$ cat config.mk
export PLATFORM = ihp-sg13g2
export DESIGN_NAME = spi_debug_regif
export DESIGN_NICKNAME = d
export VERILOG_FILES = /design/src/rtl/spi_dbg_pkg.sv /design/src/rtl/spi_os_engine.sv /design/src/rtl/spi_debug_regif.sv
export SDC_FILE = /design/constraint.sdc
export NUM_CORES = 1
export LEC_CHECK = 0
export BUFFER_PORTS_ARGS = -buffer_cell sg13g2_buf_4
export CAP_MARGIN = 15
export CORE_MARGIN = 22
export CORE_UTILIZATION = 50
export CTS_CLUSTER_DIAMETER = 80
export DETAILED_ROUTE_END_ITERATION = 10
export GPL_ROUTABILITY_DRIVEN = 0
export PLACE_DENSITY_LB_ADDON = 0.05
export SLEW_MARGIN = 15
export SYNTH_ARGS = -nofsm -noshare
export SYNTH_HDL_FRONTEND = slang
export SYNTH_SLANG_ARGS = --single-unit
$ cat constraint.sdc
create_clock -name clk_i -period 1.6 [get_ports clk_i]
set_clock_uncertainty 0.15 [all_clocks]
set_input_delay 0.16 -clock clk_i [delete_from_list [all_inputs] [get_ports clk_i]]
set_output_delay 0.16 -clock clk_i [all_outputs]
set_load 0.02 [all_outputs]
$ cat src/rtl/spi_dbg_pkg.sv
// Shared definitions for the SPI debug register interface.
// Holds the register map, the command-word field positions, the STATUS
// bit positions and the frame FSM state encoding. It has no ports.
package spi_dbg_pkg;

    // Register map (10-bit register address space)
    localparam logic [9:0] ADDR_CHIP_VER = 10'h000;
    localparam logic [9:0] ADDR_CTRL     = 10'h001;
    localparam logic [9:0] ADDR_STATUS   = 10'h002;
    localparam logic [9:0] ADDR_ERRCNT   = 10'h003;
    localparam logic [9:0] BASE_RAM_ADDR = 10'h010;
    localparam logic [9:0] BASE_DATA     = 10'h020;

    // Command word: [15] rw (1 = read), [14] burst, [13:10] reserved, [9:0] addr
    localparam int CMD_RW_BIT    = 15;
    localparam int CMD_BURST_BIT = 14;
    localparam int CMD_ADDR_MSB  = 9;

    // STATUS register bits
    localparam int STAT_READY_BIT     = 0;
    localparam int STAT_ADDR_ERR_BIT  = 1;
    localparam int STAT_FRAME_ERR_BIT = 2;

    typedef enum logic [2:0] {
        IDLE,
        CMD,
        WDATA,
        RDATA,
        DONE
    } state_t;

    // Register addresses wrap 0x3FF -> 0x000 during bursts.
    function automatic logic [9:0] addr_inc(input logic [9:0] a);
        return a + 10'd1;
    endfunction

endpackage

$ cat src/rtl/spi_os_engine.sv
// Oversampled SPI (mode 0) slave engine.
// Synchronises sclk/cs/mosi onto clk, derives edge strobes, counts bits,
// shifts command/data words and runs the frame FSM. Register accesses are
// presented on a simple single-cycle bus to the register bank.
//
// Ports:
//   clk, rst            system clock, synchronous active-high reset
//   sclk, mosi, cs      raw SPI pins (cs active low)
//   miso                serial read data, 0 outside the read phase
//   busy                high while the FSM is not IDLE
//   frame_err           one-cycle pulse when cs rises mid-word
//   reg_addr            current register address
//   reg_we, reg_wdata   one-cycle write strobe and data
//   reg_re              one-cycle read strobe; reg_rdata is captured in that cycle
//   reg_rdata           read data from the register bank
module spi_os_engine
    import spi_dbg_pkg::*;
(
    input  logic        clk,
    input  logic        rst,
    input  logic        sclk,
    input  logic        mosi,
    input  logic        cs,
    output logic        miso,
    output logic        busy,
    output logic        frame_err,
    output logic [9:0]  reg_addr,
    output logic        reg_we,
    output logic [15:0] reg_wdata,
    output logic        reg_re,
    input  logic [15:0] reg_rdata
);

    // ---- pin stage: _p0/_p1 synchroniser, _p2 edge history ----
    logic sclk_p0, sclk_p1, sclk_p2;
    logic cs_p0, cs_p1, cs_p2;
    logic mosi_p0, mosi_p1;

    always_ff @(posedge clk) begin
        if (rst) begin
            // Cleared to 0 so a cs held low through reset never looks like a fall.
            sclk_p0 <= 1'b0;
            sclk_p1 <= 1'b0;
            sclk_p2 <= 1'b0;
            cs_p0   <= 1'b0;
            cs_p1   <= 1'b0;
            cs_p2   <= 1'b0;
            mosi_p0 <= 1'b0;
            mosi_p1 <= 1'b0;
        end else begin
            sclk_p0 <= sclk;
            sclk_p1 <= sclk_p0;
            sclk_p2 <= sclk_p1;
            cs_p0   <= cs;
            cs_p1   <= cs_p0;
            cs_p2   <= cs_p1;
            mosi_p0 <= mosi;
            mosi_p1 <= mosi_p0;
        end
    end

    // ---- strobe stage: single-cycle edges consumed by the FSM ----
    logic sclk_rise, sclk_fall, cs_fall, cs_rise;
    assign sclk_rise = sclk_p1 & ~sclk_p2;
    assign sclk_fall = ~sclk_p1 & sclk_p2;
    assign cs_fall   = ~cs_p1 & cs_p2;
    assign cs_rise   = cs_p1 & ~cs_p2;

    state_t      state;
    logic [3:0]  bitcnt;
    logic [15:0] shift_in;
    logic [15:0] shift_out;
    logic [15:0] wdata_q;
    logic [9:0]  addr_q;
    logic        burst_q;
    logic        busy_q;
    logic        frame_err_q;
    logic        we_q;
    logic        re_q;
    logic        miso_q;

    logic        in_frame;
    logic        last_bit;
    logic        shift_now;
    logic [15:0] word_in;

    assign in_frame  = (state == CMD) || (state == WDATA) || (state == RDATA);
    assign word_in   = {shift_in[14:0], mosi_p1};
    assign last_bit  = in_frame && sclk_rise && (bitcnt == 4'd15);
    // The fall right after a word boundary (bitcnt wrapped to 0) must not
    // shift: it precedes the first rise of the word and would drop the MSB.
    assign shift_now = (state == RDATA) && sclk_fall && (bitcnt != 4'd0) && !re_q;

    // ---- frame FSM ----
    always_ff @(posedge clk) begin
        if (rst) begin
            state       <= IDLE;
            bitcnt      <= 4'd0;
            addr_q      <= 10'd0;
            burst_q     <= 1'b0;
            busy_q      <= 1'b0;
            frame_err_q <= 1'b0;
            we_q        <= 1'b0;
            re_q        <= 1'b0;
            miso_q      <= 1'b0;
        end else begin
            frame_err_q <= 1'b0;
            we_q        <= 1'b0;
            re_q        <= 1'b0;

            if (in_frame && sclk_rise) begin
                bitcnt <= bitcnt + 4'd1;
            end

            if (cs_rise) begin
                state       <= IDLE;
                busy_q      <= 1'b0;
                miso_q      <= 1'b0;
                bitcnt      <= 4'd0;
                frame_err_q <= (bitcnt != 4'd0);
            end else begin
                case (state)
                    IDLE: begin
                        if (cs_fall) begin
                            state  <= CMD;
                            busy_q <= 1'b1;
                            bitcnt <= 4'd0;
                        end
                    end
                    CMD: begin
                        if (last_bit) begin
                            burst_q <= word_in[CMD_BURST_BIT];
                            addr_q  <= word_in[CMD_ADDR_MSB:0];
                            if (word_in[CMD_RW_BIT]) begin
                                state <= RDATA;
                                re_q  <= 1'b1;
                            end else begin
                                state <= WDATA;
                            end
                        end
                    end
                    WDATA: begin
                        if (last_bit) begin
                            we_q <= 1'b1;
                            if (!burst_q) begin
                                state <= DONE;
                            end
                        end
                        // Advance only after the write cycle has used the old address.
                        if (we_q && burst_q) begin
                            addr_q <= addr_inc(addr_q);
                        end
                    end
                    RDATA: begin
                        if (re_q) begin
                            miso_q <= reg_rdata[15];
                        end else if (shift_now) begin
                            miso_q <= shift_out[14];
                        end
                        // A burst prefetches the next word right away, so that
                        // address is read (and error-checked) even if the host
                        // ends the frame before clocking it out.
                        if (last_bit) begin
                            if (burst_q) begin
                                addr_q <= addr_inc(addr_q);
                                re_q   <= 1'b1;
                            end else begin
                                state  <= DONE;
                                miso_q <= 1'b0;
                            end
                        end
                    end
                    DONE: begin
                        miso_q <= 1'b0;
                    end
                    default: begin
                        state <= IDLE;
                    end
                endcase
            end
        end
    end

    // ---- shift datapath ----
    always_ff @(posedge clk) begin
        if (in_frame && sclk_rise) begin
            shift_in <= word_in;
        end
        if (last_bit && (state == WDATA)) begin
            wdata_q <= word_in;
        end
        if ((state == RDATA) && re_q) begin
            shift_out <= reg_rdata;
        end else if (shift_now) begin
            shift_out <= {shift_out[14:0], 1'b0};
        end
    end

    assign miso      = miso_q;
    assign busy      = busy_q;
    assign frame_err = frame_err_q;
    assign reg_addr  = addr_q;
    assign reg_we    = we_q;
    assign reg_wdata = wdata_q;
    assign reg_re    = re_q;

endmodule

$ cat src/rtl/spi_debug_regif.sv
// SPI debug register interface for the multi-ADC capture path.
// The SPI pins are oversampled on clk_i by spi_os_engine; this top level
// holds the register bank (chip version, control, sticky status, error
// counter, per-channel RAM capture address and ADC data readback).
//
// Ports:
//   clk_i, rst_i        system clock (>= 8x SCLK), synchronous active-high reset
//   sclk_i, mosi_i, cs_i SPI mode 0 slave pins (cs active low)
//   miso_o              SPI read data, 0 outside the read phase
//   data_adc_i          per-channel ADC data, channel i at [i*DATA_W +: DATA_W]
//   error_cnt_i         external error counter (read-only register)
//   capture_ready_i     live capture-complete level
//   ram_addr_adc_o      per-channel RAM capture address, channel i at [i*16 +: 16]
//   capture_start_o     one-cycle capture start pulse
//   sel_adc_o           channel select
//   busy_o              frame in progress
//   frame_err_o         one-cycle pulse on an aborted frame
module spi_debug_regif
    import spi_dbg_pkg::*;
#(
    parameter int          NUM_CH   = 4,
    parameter int          DATA_W   = 16,
    parameter int          SEL_W    = 2,
    parameter logic [15:0] CHIP_VER = 16'h0200
) (
    input  logic                     clk_i,
    input  logic                     rst_i,
    input  logic                     sclk_i,
    input  logic                     mosi_i,
    input  logic                     cs_i,
    output logic                     miso_o,
    input  logic [NUM_CH*DATA_W-1:0] data_adc_i,
    input  logic [15:0]              error_cnt_i,
    input  logic                     capture_ready_i,
    output logic [NUM_CH*16-1:0]     ram_addr_adc_o,
    output logic                     capture_start_o,
    output logic [SEL_W-1:0]         sel_adc_o,
    output logic                     busy_o,
    output logic                     frame_err_o
);

    logic [9:0]  reg_addr;
    logic        reg_we;
    logic [15:0] reg_wdata;
    logic        reg_re;
    logic [15:0] reg_rdata;
    logic        frame_err;

    spi_os_engine u_engine (
        .clk       (clk_i),
        .rst       (rst_i),
        .sclk      (sclk_i),
        .mosi      (mosi_i),
        .cs        (cs_i),
        .miso      (miso_o),
        .busy      (busy_o),
        .frame_err (frame_err),
        .reg_addr  (reg_addr),
        .reg_we    (reg_we),
        .reg_wdata (reg_wdata),
        .reg_re    (reg_re),
        .reg_rdata (reg_rdata)
    );

    logic [15:0]      ram_addr_q [NUM_CH];
    logic [SEL_W-1:0] sel_q;
    logic             addr_err_q;
    logic             frame_err_st_q;
    logic             cap_start_q;

    // Read mux; rd_hit doubles as the "address is mapped" flag for writes.
    logic        rd_hit;
    logic [15:0] rd_val;

    always_comb begin
        rd_val = 16'h0000;
        rd_hit = 1'b0;
        case (reg_addr)
            ADDR_CHIP_VER: begin
                rd_hit = 1'b1;
                rd_val = CHIP_VER;
            end
            ADDR_CTRL: begin
                rd_hit = 1'b1;
                rd_val[SEL_W:1] = sel_q;
            end
            ADDR_STATUS: begin
                rd_hit = 1'b1;
                rd_val[STAT_READY_BIT]     = capture_ready_i;
                rd_val[STAT_ADDR_ERR_BIT]  = addr_err_q;
                rd_val[STAT_FRAME_ERR_BIT] = frame_err_st_q;
            end
            ADDR_ERRCNT: begin
                rd_hit = 1'b1;
                rd_val = error_cnt_i;
            end
            default: begin
            end
        endcase
        for (int i = 0; i < NUM_CH; i++) begin
            if (reg_addr == BASE_RAM_ADDR + 10'(i)) begin
                rd_hit = 1'b1;
                rd_val = ram_addr_q[i];
            end
            if (reg_addr == BASE_DATA + 10'(i)) begin
                rd_hit = 1'b1;
                rd_val = 16'(data_adc_i[i*DATA_W +: DATA_W]);
            end
        end
    end

    assign reg_rdata = rd_val;

    logic addr_err_set, addr_err_clr;
    logic frame_err_clr;
    logic status_we;

    assign status_we     = reg_we && (reg_addr == ADDR_STATUS);
    assign addr_err_set  = (reg_we || reg_re) && !rd_hit;
    assign addr_err_clr  = status_we && reg_wdata[STAT_ADDR_ERR_BIT];
    assign frame_err_clr = status_we && reg_wdata[STAT_FRAME_ERR_BIT];

    always_ff @(posedge clk_i) begin
        if (rst_i) begin
            sel_q          <= '0;
            addr_err_q     <= 1'b0;
            frame_err_st_q <= 1'b0;
            cap_start_q    <= 1'b0;
            for (int i = 0; i < NUM_CH; i++) begin
                ram_addr_q[i] <= 16'h0000;
            end
        end else begin
            cap_start_q <= reg_we && (reg_addr == ADDR_CTRL) && reg_wdata[0];
            if (reg_we && (reg_addr == ADDR_CTRL)) begin
                sel_q <= reg_wdata[SEL_W:1];
            end
            for (int i = 0; i < NUM_CH; i++) begin
                if (reg_we && (reg_addr == BASE_RAM_ADDR + 10'(i))) begin
                    ram_addr_q[i] <= reg_wdata;
                end
            end
            // Sticky W1C bits: a set in the same cycle as a clear wins.
            addr_err_q     <= addr_err_set || (addr_err_q && !addr_err_clr);
            frame_err_st_q <= frame_err || (frame_err_st_q && !frame_err_clr);
        end
    end

    for (genvar g = 0; g < NUM_CH; g++) begin : g_ram_out
        assign ram_addr_adc_o[g*16 +: 16] = ram_addr_q[g];
    end

    assign sel_adc_o       = sel_q;
    assign capture_start_o = cap_start_q;
    assign frame_err_o     = frame_err;

endmodule

==> flow_summary.ini, run 1 <==
[outcome]
outcome = complete, but fails checks
violations = max-fanout violations

[finish]
layout_commonest_cell = buf_4
nets = 1398
n_antenna_cell = 0
drive_above_1_share_pct = 20.32
final_cell_mix = 158 x buf_4, 146 x tiehi, 145 x dfrbpq_1, 114 x o21ai_1, 99 x nand2_1
finalNonFillerCells = 1324
stdcell_area_sq_um = 20230
fill_cells = 1451
area_delta_synth_final_pct = 37.14

[floorplanning]
core_sq_um = 29150
taps = 0
initial_utilization_pct = 50.60
die_w_um = 215.8
std_cell_rows = 45
io_pins = 156
die_area_sq_um = 46550
die_y_um = 215.8

[power_and_ir_drop]
peakVddDrop_uv = 11230
p_total_mw = 9.557
power_density_nw_per_um2 = 472.5
leakage_nw = 699.5

[run]
maxCapViolCount = 0

[hold_path]
whs_path_depth = 5
hp-class = in -> reg
min_from = data_adc_i[62]
hold_end = u_engine.shift_out[14]

[cts]
clock_latency_ns = 0.37
clk_pin_slew_ns = 0.03
cts_buffers = 49
h-tree-depth = 5
clock_sinks = 146
cts_buffer_depth = 3
cts_tree = done
cts_root_buffer = buf_8

[route]
ant_nets = 0
via_per_inst = 5.745
drc = 0
dr_wl_metal4_mm = 1.829
drt-total-wl_mm = 39.47
drt_iter0_markers = 521
wl_metal3_mm = 17.97
drt-pass1-iter-count = 4
wl_per_cell_um = 29.81
metal2_length_mm = 19.66
dr_total_vias = 7607

[yosys]
synth_area_sq_um = 14750
synth_top_area_share_pct = 48.50
synth-simple-area-share_pct = 20.93
yosysTopAreaCell = dfrbpq_1
synth_cell_types = 37
synth-seq-area-share_pct = 48.50
synth_compound_area_share_pct = 14.79
synth_cells = 887
synth_area_leaders = dfrbpq_1 48%, mux2_1 7.9%, o21ai_1 7.0%
ys_seq_elements = 146
synth_comb_area_leader = simple AND/OR/NAND/NOR gates
yosys_warnings = 1
syn_avg_cell_area_sq_um = 16.63
synth_xor_area_share_pct = 0.3937
synth_mux_area_share_pct = 8.132
synth_flop_cell = dfrbpq_1

[place]
numPortBuffers = 155
post_dp_cell_area_sq_um = 18150
dpl.cell_count = 1229
dp_hpwl_mm = 31.40
dp_slack_ns = 0.01610

[worst_setup_path]
crit_slowest_cell = dfrbpq_1
r2r_slack_ns = 0.07
crit_path_frequent_cell = a221oi_1
endpoint_kind = flip-flop
reg2reg_depth = 7
critPathLaunchType = flip-flop
critPathRequiredTime_ns = 1.68
path_class = reg -> reg
cp.arrival_ns = 1.61
reg2reg_to = u_engine.shift_out[13]
cp_max_fo = 8
cp_cell_sequence = nor2b_2 > buf_4 > buf_2 > a22oi_1 > o21ai_1 > a221oi_1 > a221oi_1
r2r-start = u_engine.reg_addr[4]
max_stage_delay_ns = 0.22

[timing]
rsz0062_at_grt = yes
fmax_mhz = 652.6
worstMarginPinSlew_ns = 0.3121
drv_fanout = 1
setup_slack_ns = 0.06777
fin_crit_sh_pct = 95.76
finalSetupViolCount = 0
tns_ns = 0
slew_viol_final = 0
slew_headroom_pct = 87.55
fin_crit_ns = 1.532
final_hold_viol_count = 0

[global_route]
grt_pass1_wl_mm = 56.96
grt_max_degree = 17
grt_pass1_vias = 7604
antenna_found_initial = 0
grt-ovfl-total = 0
grt_usage_pct = 11.26
[per-layer routing]
metal	part of all wire [%]	up-vias	track usage, %
Metal5	0.010	-	0
Metal4	4.6	4	0.5046
Metal3	46	274	18.01
Metal2	50	3405	27.66
Metal1	-	3924	-
[power breakdown]
| part | internal, mW | switching (mW) |
|---|---|---|
| registers | 4.93 | 0.00416 |
| logic | 0.177 | 0.110 |
| clock network | 2.99 | 1.34 |
| total | 8.10 | 1.46 |
[cells by family after synthesis]
family | count (synthesis)
DFF | 146
buffers and inverters | 96
AOI/OAI and AO/OA | 217
muxes | 65
and+or+nand+nor | 358
xor gates and xnor gates | 4
other | 1
[sequential cells by signal, summed over array words and instances (netlist names), 2 cells and up]
name,flops
ram_addr_q,64
sel_adc_o,2
u_engine.bitcnt,4
u_engine.reg_addr,10
u_engine.reg_wdata,16
u_engine.shift_in,15
u_engine.shift_out,15
u_engine.state,3
[what timing repair did]
action                                  CTS  global route
gates resized for setup                   0            16
setup buffers                             0            12
hold buffers                             20             0
hold endpoints to repair                 23             0
endpoints found under the setup margin    0            95
[layout make-up]
type / count / area [sq um] / area share [%]
sequential: 146 / 7154 / 35.37
multi-input combinational: 644 / 6550 / 32.38
timing repair buffer: 306 / 3779 / 18.69
clock buffer: 49 / 1504 / 7.436
tie: 146 / 1060 / 5.239
inverter: 19 / 103.4 / 0.5113
clock inverter: 14 / 76.20 / 0.3767
[stage by stage]
stage	utilization [%]	hold slack, ns
3_3_place_gp	62.25	0.09888
5_1_grt	69.39	0.007425
3_5_place_dp	62.25	0.1024
6_report	69.39	0.02877
4_1_cts	68.80	0.00002959
2_1_floorplan	-	0.09605
[Yosys cell counts (21+ instances only)]
cell      count
nor2_1       56
o21ai_1     114
a22oi_1      46
a221oi_1     22
dfrbpq_1    146
buf_1        26
mux2_1       64
nor2b_1      21
nand2b_1     89
a21oi_1      32
nand2_1      99
buf_2        21
[worst max path at each step]
stage	depth (start not counted)	startpoint	to	slack, ns
floorplan	8	u_engine.reg_addr[2]	sel_adc_o[0]	0.18
global placement	8	u_engine.reg_addr[2]	ram_addr_q[0][2]	0.07
detailed placement	7	u_engine.reg_addr[2]	ram_addr_q[3][13]	0.02
CTS	7	u_engine.reg_addr[2]	ram_addr_q[3][14]	0.01
global route	7	u_engine.bitcnt[1]	u_engine.reg_addr[5]	-0.009
finish	7	u_engine.reg_addr[4]	u_engine.shift_out[13]	0.07
[worst max-delay path, delay by kind of cell, from the launching register on]
| family | cells | cell delay [ns] |
|---|---|---|
| compound gates | 4 | 0.61 |
| buf+inv | 2 | 0.26 |
| flops | 1 | 0.22 |
| simple gates | 1 | 0.15 |
Note: power is estimated with default switching activity, not from simulation.
==> run 2, diff against run 1 <==
CORE_MARGIN = unset   (was 22)
CORE_UTILIZATION = 35   (was 50)
clock period = 1.8 ns   (was 1.6 ns; I/O delays follow)
==> flow_summary.ini, run 2 (synthesis gave the netlist of run 1 again) <==
[global_route]
grt_pass1_wl_mm = 59.93
grt-ovfl-total = 0
grt_usage_pct = 9.496
grt_max_degree = 17
antenna_found_initial = 0
grt_pass1_vias = 7703

[timing]
slew_viol_final = 0
final_hold_viol_count = 0
tns_ns = 0
worstMarginPinSlew_ns = 0.3024
slew_headroom_pct = 87.94
finalSetupViolCount = 0
fin_crit_sh_pct = 93.93
drv_fanout = 1
fmax_mhz = 591.4
rsz0062_at_grt = no
fin_crit_ns = 1.691

[run]
maxCapViolCount = 0

[cts]
h-tree-depth = 5
cts_buffers = 49
cts_tree = done
clock_sinks = 146
cts_buffer_depth = 3
clock_latency_ns = 0.37
clk_pin_slew_ns = 0.03
cts_root_buffer = buf_8

[finish]
stdcell_area_sq_um = 19950
final_cell_mix = 157 x buf_4, 146 x dfrbpq_1, 146 x tiehi, 114 x o21ai_1, 99 x nand2_1
n_antenna_cell = 0
layout_commonest_cell = buf_4
largest_register_ffs = 64
area_delta_synth_final_pct = 35.24
drive_above_1_share_pct = 19.05
nets = 1376
regMostFlops = ram_addr_q

[floorplanning]
die_area_sq_um = 57730
std_cell_rows = 53
taps = 0
initial_utilization_pct = 35.92
die_y_um = 240.3
io_pins = 156
die_w_um = 240.3
core_sq_um = 41060

[route]
drt_iter0_markers = 399
ant_nets = 0
drt-pass1-iter-count = 5
drc = 0
wl_per_cell_um = 31.99
drt-total-wl_mm = 41.65
via_per_inst = 5.686
dr_total_vias = 7403

[worst_setup_path]
path_class = reg -> reg
cp_max_fo = 8
critPathLaunchType = flip-flop
critPathRequiredTime_ns = 1.88
endpoint_kind = flip-flop
cp.arrival_ns = 1.77

[outcome]
outcome = complete, but fails checks
violations = max-fanout violations

[power_and_ir_drop]
peakVddDrop_uv = 13980
power_density_nw_per_um2 = 425.9
switching_power_mw = 1.300
swShare_pct = 15.29
leakage_nw = 1438
power_frac_comb_pct = 3.0
p_seq_share_pct = 51.7
p_clk_share_pct = 45.4
p_int_mw = 7.196

[place]
numPortBuffers = 155
dp_hpwl_mm = 33.83
post_dp_cell_area_sq_um = 18060

[hold_path]
hp-class = in -> reg
[run 2: cell count changes in the layout (fill, tap and decap cells not counted), moves of 2 or more]
cell / previous run / this run
nor2b_1: 17 / 21
nor2_1: 54 / 56
nor2_2: 7 / 5
nor2b_2: 6 / 2
buf_1: 89 / 85
dlygate4sd3_1: 20 / 16
buf_2: 28 / 17
buf_8: 44 / 42
[run 2: worst paths after layout]
check                                          start                endpoint  slack [ns]  cells past startpoint
worst max register to register  u_engine.reg_addr[1]  u_engine.shift_out[13]        0.11                      8
worst min register to register      u_engine.sclk_p0        u_engine.sclk_p1        0.11                      1
worst min-delay path                 error_cnt_i[12]  u_engine.shift_out[12]        0.02                      4
worst max-delay path            u_engine.reg_addr[1]  u_engine.shift_out[13]        0.11                      8
[run 2: power by group through the flow]
stage	Combinational, mW	Sequential (mW)	Clock, mW
floorplan	0.101	4.42	0
global placement	0.226	4.43	0
detailed placement	0.226	4.43	0
CTS	0.248	4.39	3.90
global route	0.273	4.39	4.06
finish	0.251	4.39	3.86
[run 2: cell type report]
| type | instances | area [sq um] |
|---|---|---|
| Multi-Input combinational cell | 644 | 6528 |
| Clock inverter | 14 | 76.20 |
| Clock buffer | 49 | 1504 |
| Fill cell | 2468 | 21110 |
| Tie cell | 146 | 1060 |
| Sequential cell | 146 | 7152 |
| Timing Repair Buffer | 284 | 3524 |
| Inverter | 19 | 103.4 |
[run 2: through the flow]
stage	setup WS, ns	instances	utilization, %	power, mW	hold slack [ns]
3_5_place_dp	0.1061	1220	43.99	4.652	0.09967
6_report	0.1092	1302	48.58	8.497	0.02084
2_1_floorplan	0.3775	1032	-	4.525	0.09605
5_1_grt	0.03544	1302	48.58	8.717	0.01554
3_3_place_gp	0.1036	1220	43.99	4.652	0.09842
4_1_cts	0.09533	1299	48.48	8.532	0.001971
[run 2: timing repair]
item	CTS	global route
hold endpoints to repair	16	0
hold buffers	16	0
endpoints found under the setup margin	0	13
resized for setup	0	1
setup buffers	0	3
[run 2: worst max-delay path: stages (launching register included)]
cell	delay (ns)
dfrbpq_1	0.32
buf_8	0.16
buf_4	0.13
buf_1	0.14
mux2_1	0.23
a22oi_1	0.14
nor2_1	0.08
a221oi_1	0.10
a221oi_1	0.10
[run 2: metal layers]
metal	wire length [um]	up-vias	global-route usage (%)
Metal1	-	3888	-
Metal2	20460	3360	22.10
Metal3	19960	153	16.34
Metal4	1193	2	0.03776
Metal5	32	-	0.02404
